## config.mk

```make
export PLATFORM = asap7
export DESIGN_NAME = fetch_unit
export DESIGN_NICKNAME = d
export VERILOG_FILES = /design/src/rtl/cpu_pkg.sv /design/src/rtl/fetch_fifo.sv /design/src/rtl/fetch_unit.sv
export SDC_FILE = /design/constraint.sdc
export NUM_CORES = 1
export LEC_CHECK = 0
export BUFFER_PORTS_ARGS = -buffer_cell BUFx2_ASAP7_75t_R
export CAP_MARGIN = 20
export CORE_ASPECT_RATIO = 1.25
export CORE_UTILIZATION = 40
export CORNER = TC
export DETAILED_ROUTE_END_ITERATION = 8
export SLEW_MARGIN = 20
export SYNTH_ARGS = -nofsm -noshare
export SYNTH_HDL_FRONTEND = slang
export SYNTH_HIERARCHICAL = 1
export SYNTH_MINIMUM_KEEP_SIZE = 0
export SYNTH_SLANG_ARGS = --single-unit
```

## constraint.sdc

```tcl
# times in ps, capacitances in fF
create_clock -name clk -period 350 [get_ports clk]
set_clock_uncertainty 15 [all_clocks]
set_input_delay 35 -clock clk [delete_from_list [all_inputs] [get_ports clk]]
set_output_delay 35 -clock clk [all_outputs]
set_load 10 [all_outputs]
```

## src/rtl/cpu_pkg.sv

```systemverilog
// cpu_pkg: widths, reset PC and the fetch entry record shared by the
// fetch and decode stages.
package cpu_pkg;

  localparam int ADDR_WIDTH  = 11;
  localparam int INSTR_WIDTH = 32;

  localparam logic [ADDR_WIDTH-1:0] RESET_PC = '0;

  // One fetched instruction together with the word address it came from.
  typedef struct packed {
    logic [ADDR_WIDTH-1:0]  pc;
    logic [INSTR_WIDTH-1:0] instruction;
  } fetch_entry_t;

  // Sequential word address; wraps modulo 2^ADDR_WIDTH by construction.
  function automatic logic [ADDR_WIDTH-1:0] pc_next(input logic [ADDR_WIDTH-1:0] pc);
    return pc + {{(ADDR_WIDTH-1){1'b0}}, 1'b1};
  endfunction

endpackage

```

## src/rtl/fetch_fifo.sv

```systemverilog
// fetch_fifo: two-entry synchronous buffer of {pc, instruction} pairs with
// push, pop and flush. A push and a pop in the same cycle are allowed at any
// occupancy, including full, because the popped slot is reused.
module fetch_fifo #(
  parameter int ADDR_WIDTH  = 11,
  parameter int INSTR_WIDTH = 32
) (
  input  logic                   clk,
  input  logic                   rst_n,
  input  logic                   push,
  input  logic [ADDR_WIDTH-1:0]  push_pc,
  input  logic [INSTR_WIDTH-1:0] push_instruction,
  input  logic                   pop,
  input  logic                   flush,
  output logic [1:0]             count,
  output logic                   head_valid,
  output logic [ADDR_WIDTH-1:0]  head_pc,
  output logic [INSTR_WIDTH-1:0] head_instruction
);

  logic [ADDR_WIDTH-1:0]  pc_mem    [2];
  logic [INSTR_WIDTH-1:0] instr_mem [2];
  logic                   rd_ptr;
  logic                   wr_ptr;
  logic                   do_pop;
  logic                   do_push;

  assign head_valid = (count != 2'd0);
  assign do_pop     = pop && head_valid;
  assign do_push    = push && !flush && ((count != 2'd2) || do_pop);

  // The write slot is the one just behind the live entries; when full and
  // popping, that is the slot being vacated by the head.
  assign wr_ptr = rd_ptr ^ count[0];

  // Storage write for accepted pushes.
  always_ff @(posedge clk or negedge rst_n) begin
    if (!rst_n) begin
      pc_mem[0]    <= '0;
      pc_mem[1]    <= '0;
      instr_mem[0] <= '0;
      instr_mem[1] <= '0;
    end else if (do_push) begin
      pc_mem[wr_ptr]    <= push_pc;
      instr_mem[wr_ptr] <= push_instruction;
    end
  end

  // Read pointer and occupancy; flush drops everything and re-aligns.
  always_ff @(posedge clk or negedge rst_n) begin
    if (!rst_n) begin
      rd_ptr <= 1'b0;
      count  <= 2'd0;
    end else if (flush) begin
      rd_ptr <= 1'b0;
      count  <= 2'd0;
    end else begin
      if (do_pop) begin
        rd_ptr <= ~rd_ptr;
      end
      case ({do_push, do_pop})
        2'b10:   count <= count + 2'd1;
        2'b01:   count <= count - 2'd1;
        default: count <= count;
      endcase
    end
  end

  assign head_pc          = head_valid ? pc_mem[rd_ptr]    : '0;
  assign head_instruction = head_valid ? instr_mem[rd_ptr] : '0;

endmodule

```

## src/rtl/fetch_unit.sv

```systemverilog
// fetch_unit: owns the program counter, drives the instruction memory
// address, and queues returned words for decode. A redirect reloads the PC
// and flushes the queue; a head accepted in the same cycle still counts.
module fetch_unit #(
  parameter int                         ADDR_WIDTH  = cpu_pkg::ADDR_WIDTH,
  parameter int                         INSTR_WIDTH = cpu_pkg::INSTR_WIDTH,
  parameter logic [ADDR_WIDTH-1:0]      RESET_PC    = cpu_pkg::RESET_PC
) (
  input  logic                   clk,
  input  logic                   rst_n,
  output logic [ADDR_WIDTH-1:0]  imem_address,
  input  logic [INSTR_WIDTH-1:0] imem_instraction,
  input  logic                   redirect_valid,
  input  logic [ADDR_WIDTH-1:0]  redirect_target,
  output logic                   out_valid,
  input  logic                   out_ready,
  output logic [INSTR_WIDTH-1:0] out_instruction,
  output logic [ADDR_WIDTH-1:0]  out_pc
);

  logic [ADDR_WIDTH-1:0] pc;
  logic [1:0]            count;
  logic                  pop;
  logic                  fetch;

  assign imem_address = pc;
  assign pop          = out_valid && out_ready;

  // A slot is free if the buffer is not full or the head leaves this cycle.
  assign fetch = !redirect_valid && ((count != 2'd2) || pop);

  // Program counter: redirect wins, otherwise advance only on a fetch.
  always_ff @(posedge clk or negedge rst_n) begin
    if (!rst_n) begin
      pc <= RESET_PC;
    end else if (redirect_valid) begin
      pc <= redirect_target;
    end else if (fetch) begin
      pc <= pc + {{(ADDR_WIDTH-1){1'b0}}, 1'b1};
    end
  end

  fetch_fifo #(
    .ADDR_WIDTH  (ADDR_WIDTH),
    .INSTR_WIDTH (INSTR_WIDTH)
  ) u_fifo (
    .clk              (clk),
    .rst_n            (rst_n),
    .push             (fetch),
    .push_pc          (pc),
    .push_instruction (imem_instraction),
    .pop              (pop),
    .flush            (redirect_valid),
    .count            (count),
    .head_valid       (out_valid),
    .head_pc          (out_pc),
    .head_instruction (out_instruction)
  );

endmodule

```

==> results of run 1 <==
[critical path, stage by stage, from the launching register on]
cell and delay, ps:
DFFASRHQNx1 79, BUFx3 29, BUFx3 30, NAND2x1 19
OA211x2 28, BUFx2 37
[per-stage QoR]
step | hold WS, ps | cells
floorplan | -1.16 | 688
global placement | 45.7 | 887
detailed placement | 40.8 | 887
CTS | 3.99 | 997
global route | 1.69 | 998
finish | 5.91 | 998
[flip-flops by register name, indices dropped and copies added, names as in the netlist]
| name | count |
|---|---|
| u_fifo/instr_mem | 64 |
| imem_address | 11 |
| u_fifo/rd_ptr | 1 |
| u_fifo/count | 2 |
| u_fifo/pc_mem | 22 |
[per-layer routing]
layer	track usage, %	up-vias	part of all wire (%)
M4	1.80	77	6.5
M5	2.74	0	3.8
M3	19.4	343	53
M7	0	-	0
M2	19.2	3643	36
M6	0	0	0
M1	-	2432	-
[cells in the final DEF, fill, tap and decap left out, types with 3 or more instances in the layout]
cell | Yosys | routed
OA211x2 | 93 | 93
AO21x2 | 40 | 40
OR2x2 | 44 | 44
OR3x1 | 5 | 5
BUFx6f | 12 | 6
AO21x1 | 10 | 10
BUFx4 | 0 | 9
NOR2x1 | 4 | 4
BUFx3 | 6 | 33
DFFASRHQNx1 | 100 | 100
NAND2x1 | 48 | 47
OR4x1 | 7 | 7
AO31x2 | 6 | 6
OAI21x1 | 4 | 4
INVx1 | 106 | 106
AND2x2 | 13 | 11
BUFx2 | 27 | 179
TIEHIx1 | 2 | 100
OA21x2 | 44 | 44
BUFx4f | 0 | 3
AND3x1 | 3 | 3
[repair_timing]
action,in CTS,in global routing
hold endpoints to repair,91,0
resized for setup,3,22
setup endpoints to repair,43,73
setup buffers,2,1
hold buffers,94,0
[how the worst max path moves through the flow]
| stage | from | end | slack [ps] | cells past startpoint |
|---|---|---|---|---|
| 2_1_floorplan | u_fifo/count[1]$_DFFE_PN0P_ | u_fifo/pc_mem[21]$_DFFE_PN0P_ | -28 | 12 |
| 3_3_place_gp | u_fifo/count[1]$_DFFE_PN0P_ | u_fifo/pc_mem[8]$_DFFE_PN0P_ | 24 | 9 |
| 3_5_place_dp | u_fifo/count[1]$_DFFE_PN0P_ | u_fifo/pc_mem[8]$_DFFE_PN0P_ | 18 | 9 |
| 4_1_cts | u_fifo/count[1]$_DFFE_PN0P_ | out_pc[8] | 2 | 4 |
| 5_1_grt | u_fifo/rd_ptr$_DFFE_PN0P_ | out_instruction[17] | -3 | 4 |
| 6_report | u_fifo/rd_ptr$_DFFE_PN0P_ | out_instruction[28] | 7 | 5 |
[area by class of cell]
cell class                 instances  area, um2  area share, %
timing repair buffer             223       17.6           16.8
tie                              100       4.37           4.17
tap                              118       3.44           3.28
inverter                         108       4.75           4.53
sequential                       100       37.9           36.1
multi-input combinational        335       35.3           33.6
clock buffer                      11       1.30           1.24
clock inverter                     3      0.262          0.250
[logic make-up after synthesis]
logic type             count (synthesis)  share of synthesized area [%]
AO/OA/AOI/OAI                        201                           27.9
XOR/XNOR                               3                          0.586
flip-flops                           100                           46.2
other                                  2                          0.107
buffers and inverters                153                           11.0
AND/OR/NAND/NOR                      131                           14.3
[power by group]
group | leakage [nW] | switching, W | internal (W)
sequential | 17.7 | 0.0000526 | 0.000444
combinational | 57.3 | 0.000312 | 0.000259
clock | 1.93 | 0.000113 | 0.0000725
total | 77.0 | 0.000478 | 0.000776
==> results.py, run 1 <==
metrics = {
    "sta": {
        "fin_tns_setup_ps": 0,
        "slew_viol_final": 0,
        "worst_pin_slew_ps": 159,
        "layout_min_cycle_time_ps": 343,
        "clock.fmax_mhz": 2920,
        "period_share_pct": 98.0,
        "final_hold_viol_count": 0,
        "maxSlewHeadroom_pct": 50.3,
        "setup_ws_ps": 7.06,
        "setup_viol": 0,
        "rsz0062_at_grt": "true",
    },
    "global_routing": {
        "grt_pass1_vias": 6202,
        "grt_max_degree": 49,
        "grt_overflow": 0,
        "grt_use_total_pct": 8.88,
        "grt_pass1_wl_mm": 3.02,
    },
    "clock_network": {
        "path_clk_slew_ps": 29,
        "cts_num_sinks": 100,
        "clk_path_buf_depth": 2,
        "cts_buffers": 9,
        "root_buffer": "BUFx4",
        "cts_tree": "built",
        "cts.htree.levels": 3,
        "clock_latency_ps": 67,
    },
    "synth": {
        "synth.distinct_cells": 31,
        "ys_seq_elements": 100,
        "yosys.cell_count.top_type": "INVx1",
        "synth_commonest_cells": "INVx1 (106), DFFASRHQNx1 (100), OA211x2 (93), NAND2x1 (48)",
        "synthTopCellsByArea": "DFFASRHQNx1 (46%), OA211x2 (13%), INVx1 (5.6%)",
        "synth_warnings": 33,
        "seq_area_frac_synth_pct": 46.2,
        "avgSynthCellArea_um2": 0.139,
        "synthArstFlopShare_pct": 100,
        "syn_area_um2": 82.1,
        "synth_top_area_share_pct": 46.2,
        "yosysTopAreaCell": "DFFASRHQNx1",
        "ys.flop_type": "DFFASRHQNx1",
        "netlist_instances": 590,
    },
    "layout": {
        "n_fill_cell": 1155,
        "drive_gt1_share_pct": 55.2,
        "final_nets": 924,
        "area_growth_pct": 27.8,
        "n_antenna_cell": 0,
        "final_core_util_pct": 51.7,
        "fin_area_um2": 105,
    },
    "min_path": {
        "holdPathEnd": "u_fifo/instr_mem[58]$_DFFE_PN0P_",
        "min-delay-start": "imem_instraction[26]",
        "whs_path_depth": 4,
        "worstHoldPathType": "input port to flip-flop",
    },
    "power_and_ir_drop": {
        "leakage_nw": 77.0,
        "peakVddDrop_mv": 3.01,
        "pwr_density_cell_mw_per_mm2": 11900,
        "power.total_w": 0.00125,
    },
    "critical_path": {
        "critPathMaxFanout": 14,
        "critical_path_class": "flip-flop to primary output",
        "crit_arrival_ps": 293,
        "critPathCaptureType": "primary output",
        "reg2reg_from": "u_fifo/count[0]$_DFFE_PN0P_",
        "worstReg2RegEnd": "u_fifo/instr_mem[44]$_DFFE_PN0P_",
        "r2r_slack_ps": 11,
        "cp.required_ps": 300,
        "reg2regPathDepth": 9,
        "start_kind": "flip-flop",
    },
    "detailed_routing": {
        "drc_errors": 0,
        "vias_per_cell": 6.51,
        "wirelength_mm": 1.90,
        "drt-m2-wl_um": 686,
        "via_count": 6495,
        "wl_m4_um": 124,
        "drtIter0Drc": 171,
        "antenna_left": 0,
        "firstDrtPassIters": 5,
        "route.m3.wl_mm": 1.01,
        "wl_per_cell_um": 1.90,
    },
    "run_status": {
        "status": "finished, final reports clean",
    },
    "place": {
        "routabilityCongestion": 0.546,
        "io_buffer_count": 101,
        "hpwl_mm": 1.26,
        "pre_cts_ws_ps": 18.3,
        "placed_area_um2": 95.8,
    },
    "floorplanning": {
        "initial_utilization_pct": 40.5,
        "core_um2": 203,
        "die_area_um2": 267,
        "rows": 59,
        "ioPinCount": 102,
        "die_w_um": 14.8,
        "fp.dieH_um": 18.0,
    },
    "flow_run": {
        "max-cap-violations": 0,
    },
}
No activity file was read; power rests on OpenSTA's default activity.
==> inputs of run 2 (changes only) <==
- CTS_BUF_LIST: unset -> BUFx8_ASAP7_75t_R
==> run 2 against run 1 <==
  * Clock power rose by 18%
  * First-iteration DRC count fell by 28%
  * Design area fell by 3.3%
  * Final cell count fell by 4.8%
  * Global-route usage fell by 0.37 points
  * Total power rose by 1.5%
  * Core utilization fell by 1.7 points
  * Sequential share of layout area rose by 1.2 points
  * Sequential power barely moved
  * Critical endpoint is now u_fifo/instr_mem[37]$_DFFE_PN0P_
  * Largest cell class unchanged
  * Highest routed layer unchanged
==> results.py, run 2 (same netlist as run 1, synthesis figures left out) <==
metrics = {
    "sta": {
        "final_hold_viol_count": 0,
        "clock.fmax_mhz": 2970,
        "fin_tns_setup_ps": 0,
        "worst_pin_slew_ps": 186,
        "period_share_pct": 96.3,
        "maxSlewHeadroom_pct": 41.8,
        "slew_viol_final": 0,
        "setup_viol": 0,
        "rsz0062_at_grt": "false",
        "layout_min_cycle_time_ps": 337,
    },
    "power_and_ir_drop": {
        "peakVddDrop_mv": 2.99,
        "leakage_nw": 73.3,
        "p_int_w": 0.000796,
        "comb_power_share_pct": 43.6,
        "p_clk_share_pct": 17.2,
        "swShare_pct": 37.4,
        "power.switching_w": 0.000477,
        "pwr_density_cell_mw_per_mm2": 12500,
        "sequentialPowerShare_pct": 39.2,
    },
    "detailed_routing": {
        "wl_per_cell_um": 1.92,
        "drtIter0Drc": 123,
        "via_count": 6191,
        "wl_m4_um": 115,
        "firstDrtPassIters": 3,
        "drt-m2-wl_um": 679,
        "wirelength_mm": 1.82,
        "vias_per_cell": 6.52,
        "route.m3.wl_um": 958,
        "drc_errors": 0,
        "antenna_left": 0,
    },
    "global_routing": {
        "grt_max_degree": 49,
        "grt_pass1_vias": 5957,
        "grt_pass1_wl_mm": 2.90,
        "grt_use_total_pct": 8.51,
        "grt_overflow": 0,
    },
    "critical_path": {
        "cp.required_ps": 374,
        "r2r_slack_ps": 13,
        "reg2regPathDepth": 9,
        "worstReg2RegEnd": "u_fifo/instr_mem[37]$_DFFE_PN0P_",
        "critical_path_class": "flip-flop to flip-flop",
        "critPathCaptureType": "flip-flop",
        "crit_arrival_ps": 361,
        "reg2reg_from": "u_fifo/count[1]$_DFFE_PN0P_",
        "start_kind": "flip-flop",
        "critPathMaxFanout": 24,
    },
    "layout": {
        "n_antenna_cell": 0,
        "largest_register_ffs": 64,
        "final_cell_mix": "BUFx2 (146), INVx1 (106), DFFASRHQNx1 (100), TIEHIx1 (100), OA211x2 (93)",
        "area_growth_pct": 23.6,
        "stdcell_count": 950,
        "top_register": "u_fifo/instr_mem",
        "drive_gt1_share_pct": 52.6,
        "final_nets": 876,
        "final_common_cell": "BUFx2",
    },
    "clock_network": {
        "cts_num_sinks": 100,
        "root_buffer": "BUFx8",
        "cts_tree": "built",
        "clk_path_buf_depth": 2,
        "path_clk_slew_ps": 19,
        "cts_buffers": 9,
        "clock_latency_ps": 56,
        "cts.htree.levels": 3,
    },
    "run_status": {
        "status": "finished, final reports clean",
    },
    "floorplanning": {
        "ioPinCount": 102,
        "die_w_um": 14.8,
        "core_um2": 203,
        "rows": 59,
        "die_area_um2": 267,
        "fp.dieH_um": 18.0,
        "initial_utilization_pct": 40.5,
    },
    "place": {
        "routabilityCongestion": 0.546,
        "hpwl_mm": 1.26,
        "dp.cells": 887,
        "io_buffer_count": 101,
    },
    "flow_run": {
        "max-cap-violations": 0,
    },
    "min_path": {
        "worstHoldPathType": "input port to flip-flop",
        "holdPathEnd": "u_fifo/instr_mem[35]$_DFFE_PN0P_",
        "min-delay-start": "imem_instraction[3]",
        "whs_path_depth": 3,
    },
}
## run 2: power by group through the flow
| stage | Clock, W | Combinational, W | Sequential [W] |
|---|---|---|---|
| after floorplan | 0 | 0.000466 | 0.000501 |
| after global placement | 0 | 0.000541 | 0.000506 |
| after detailed placement | 0 | 0.000546 | 0.000508 |
| after CTS | 0.000221 | 0.000557 | 0.000500 |
| after global routing | 0.000231 | 0.000580 | 0.000504 |
| final | 0.000219 | 0.000555 | 0.000499 |
## run 2: cell type report
| class | count | area, um2 |
|---|---|---|
| Inverter | 108 | 4.75 |
| Tap cell | 118 | 3.44 |
| Multi-Input combinational cell | 335 | 35.3 |
| Fill cell | 1150 | 101 |
| Sequential cell | 100 | 37.9 |
| Tie cell | 100 | 4.37 |
| Clock inverter | 4 | 0.321 |
| Clock buffer | 10 | 1.75 |
| Timing Repair Buffer | 175 | 13.7 |
## run 2: worst max-delay path by stage
stage | startpoint | end | slack (ps) | depth (start not counted)
final | u_fifo/count[1]$_DFFE_PN0P_ | u_fifo/instr_mem[37]$_DFFE_PN0P_ | 13 | 9
after global routing | u_fifo/count[1]$_DFFE_PN0P_ | u_fifo/pc_mem[8]$_DFFE_PN0P_ | 1 | 9
after CTS | u_fifo/rd_ptr$_DFFE_PN0P_ | out_instruction[6] | 4 | 4
after detailed placement | u_fifo/count[1]$_DFFE_PN0P_ | u_fifo/pc_mem[8]$_DFFE_PN0P_ | 18 | 9
after global placement | u_fifo/count[1]$_DFFE_PN0P_ | u_fifo/pc_mem[8]$_DFFE_PN0P_ | 24 | 9
after floorplan | u_fifo/count[1]$_DFFE_PN0P_ | u_fifo/pc_mem[21]$_DFFE_PN0P_ | -28 | 12
## run 2: layer usage
layer | vias to the layer above | part of all wire [%] | global-route usage, %
M3 | 303 | 53 | 18.5
M6 | 0 | 0 | 0
M7 | - | 0 | 0
M4 | 77 | 6.3 | 1.84
M1 | 2336 | - | -
M2 | 3475 | 37 | 18.6
M5 | 0 | 3.6 | 2.51
## run 2: what timing repair did
action / CTS / global route
setup buffers: 0 / 3
setup endpoints to repair: 32 / 33
hold endpoints to repair: 90 / 0
hold buffers: 46 / 0
resized for setup: 2 / 1
## run 2: stage by stage
stage,worst slack (ps),cell area [um2],power (W),hold slack [ps],utilization [%]
detailed placement,18.3,95.8,0.00105,40.8,47.2
floorplan,-27.8,86.9,0.000966,-1.16,-
global route,1.03,102,0.00131,1.79,50.0
finish,13.0,102,0.00127,4.24,50.0
CTS,3.88,101,0.00128,2.51,49.9
global placement,24.2,95.8,0.00105,45.7,47.2
## run 2: worst max-delay path, stage by stage, from the launching register on
cell	delay [ps]
DFFASRHQNx1	75
NAND2x2	23
NAND2x2	15
INVx2	10
BUFx3	24
OA211x2	31
OA211x2	29
BUFx3	39
OR2x2	31
OA21x2	21
==> inputs of run 3 (changes only) <==
- CORE_UTILIZATION: 40 -> 46
- PLACE_DENSITY: unset -> 0.71
- TNS_END_PERCENT: unset -> 50
==> run 3 against run 2 <==
  * Via count fell by 1.2%
  * Flip-flop and latch count did not move
  * Global-route usage rose by 0.73 points
  * Clock power increased by 5%
  * Sequential share of layout area rose by 0.17 points
  * Core utilization rose by 7.3 points
  * Non-clock buffer count down 8
  * Worst hold slack worse by 1.1 ps
==> results.py, run 3 (same netlist as run 1, synthesis figures left out) <==
metrics = {
    "sta": {
        "maxSlewHeadroom_pct": 49.7,
        "rsz0062_at_grt": "false",
        "slew_viol_final": 0,
        "final_hold_viol_count": 0,
        "worst_pin_slew_ps": 161,
        "clock.fmax_mhz": 2930,
        "layout_min_cycle_time_ps": 341,
        "setup_viol": 0,
        "fin_tns_setup_ps": 0,
        "period_share_pct": 97.5,
    },
    "layout": {
        "n_antenna_cell": 0,
        "drive_gt1_share_pct": 52.3,
        "final_cell_mix": "BUFx2 (146), INVx1 (106), DFFASRHQNx1 (100), TIEHIx1 (100), OA211x2 (93)",
        "area_growth_pct": 23.1,
        "n_fill_cell": 957,
        "seqCellArea_um2": 37.9,
        "largest_register_ffs": 64,
        "final_common_cell": "BUFx2",
        "multiInputGateArea_um2": 35.3,
        "final_nets": 868,
        "top_register": "u_fifo/instr_mem",
        "stdcell_count": 936,
    },
    "power_and_ir_drop": {
        "p_clk_share_pct": 18.0,
        "peakVddDrop_mv": 3.27,
        "p_int_w": 0.000798,
        "swShare_pct": 37.8,
        "comb_power_share_pct": 43.1,
        "leakage_nw": 72.5,
        "sequentialPowerShare_pct": 38.8,
        "power.switching_w": 0.000485,
        "pwr_density_cell_mw_per_mm2": 12700,
    },
    "place": {
        "routabilityCongestion": 0.525,
        "hpwl_mm": 1.19,
        "io_buffer_count": 101,
        "dp.cells": 874,
    },
    "clock_network": {
        "cts_buffers": 9,
        "cts_num_sinks": 100,
        "cts.htree.levels": 3,
        "clk_path_buf_depth": 2,
        "root_buffer": "BUFx8",
        "cts_setup_buffers": 0,
        "path_clk_slew_ps": 20,
        "clock_latency_ps": 56,
        "cts_tree": "built",
    },
    "global_routing": {
        "grt_overflow": 0,
        "grtUsagem2_pct": 19.6,
        "grt_max_degree": 61,
        "grt.busiest_layer": "M3",
        "grt_use_total_pct": 9.23,
        "grt_pass1_wl_mm": 2.86,
        "grt_use_m3_pct": 20.3,
        "grt_pass1_vias": 6063,
        "gr-usage-m4_pct": 2.22,
    },
    "critical_path": {
        "worstReg2RegEnd": "u_fifo/instr_mem[22]$_DFFE_PN0P_",
        "reg2regPathDepth": 9,
        "reg2reg_from": "u_fifo/count[1]$_DFFE_PN0P_",
        "critPathCaptureType": "primary output",
        "critPathMaxFanout": 28,
        "cp.required_ps": 300,
        "start_kind": "flip-flop",
        "crit_arrival_ps": 291,
        "critical_path_class": "flip-flop to primary output",
        "r2r_slack_ps": 12,
    },
    "floorplanning": {
        "die_w_um": 14.0,
        "fp.dieH_um": 16.9,
        "core_um2": 176,
        "initial_utilization_pct": 46.6,
        "rows": 55,
        "die_area_um2": 236,
        "ioPinCount": 102,
    },
    "detailed_routing": {
        "firstDrtPassIters": 4,
        "wl_per_cell_um": 1.85,
        "wirelength_mm": 1.73,
        "drtIter0Drc": 143,
        "route.m3.wl_um": 917,
        "via_count": 6115,
        "drc_errors": 0,
        "drt-m2-wl_um": 602,
        "vias_per_cell": 6.53,
        "antenna_left": 0,
        "wl_m4_um": 146,
    },
    "min_path": {
        "worstHoldPathType": "input port to flip-flop",
        "holdPathEnd": "u_fifo/instr_mem[57]$_DFFE_PN0P_",
        "whs_path_depth": 3,
        "min-delay-start": "imem_instraction[25]",
    },
    "run_status": {
        "status": "finished, final reports clean",
    },
    "flow_run": {
        "max-cap-violations": 0,
    },
}
==> run 3: changes by cell type in the layout (fill, tap and decap cells not counted) <==
cell,before,now
INVx2,3,1
INVx3,1,2
BUFx4f,0,1
BUFx3,21,14
CKINVDCx5p33,0,1
INVx5,1,2
BUFx6f,6,4
INVx4,1,2
BUFx5,1,0
BUFx10,1,2
==> run 3: area by class of cell <==
class / count / area share [%]
clock buffer: 10 / 1.73
inverter: 108 / 4.72
timing repair buffer: 167 / 12.8
tap: 110 / 3.17
clock inverter: 6 / 0.765
tie: 100 / 4.33
sequential: 100 / 37.5
multi-input combinational: 335 / 34.9
==> run 3: layer usage <==
metal,vias up,part of all wire (%)
M7,-,0
M6,0,0
M5,0,3.8
M4,76,8.4
M3,365,53
M2,3352,35
M1,2322,-
==> run 3: metrics by stage <==
step                setup slack [ps]  hold slack (ps)  instance area [um2]  utilization, %  total power (W)
floorplan                      -27.9            -1.16                 86.9               -         0.000966
CTS                            0.275             2.65                  101            57.2          0.00128
detailed placement              15.0             41.9                 95.1            53.9          0.00105
finish                          8.90             3.18                  101            57.3          0.00128
global placement                21.6             39.8                 95.1            53.9          0.00104
global route                    1.39            0.842                  101            57.3          0.00132
==> run 3: critical path, stage by stage, from the launching register on <==
cell         delay (ps)
DFFASRHQNx1          80
BUFx3                60
NAND2x1              14
OA211x2              40
BUFx2                37
==> run 3: how the worst max path moves through the flow <==
stage	start	endpoint	slack, ps	depth (start not counted)
floorplan	u_fifo/count[1]$_DFFE_PN0P_	u_fifo/pc_mem[21]$_DFFE_PN0P_	-28	12
global placement	u_fifo/count[0]$_DFFE_PN0P_	u_fifo/instr_mem[8]$_DFFE_PN0P_	22	9
detailed placement	u_fifo/count[0]$_DFFE_PN0P_	u_fifo/instr_mem[0]$_DFFE_PN0P_	15	9
CTS	u_fifo/count[1]$_DFFE_PN0P_	out_pc[7]	0.3	4
global route	u_fifo/rd_ptr$_DFFE_PN0P_	out_instruction[25]	1	4
finish	u_fifo/rd_ptr$_DFFE_PN0P_	out_instruction[25]	9	4
==> run 3: power groups by stage <==
stage               registers (W)  logic (W)  clock network (W)
floorplan                0.000501   0.000466                  0
global placement         0.000505   0.000536                  0
detailed placement       0.000507   0.000543                  0
CTS                      0.000499   0.000554           0.000232
global route             0.000503   0.000576           0.000243
finish                   0.000498   0.000553           0.000231
==> run 3: what timing repair did <==
action | in CTS | in global routing
resized for setup | 0 | 5
endpoints found under the hold margin | 86 | 0
setup endpoints to repair | 0 | 44
hold buffers | 46 | 0
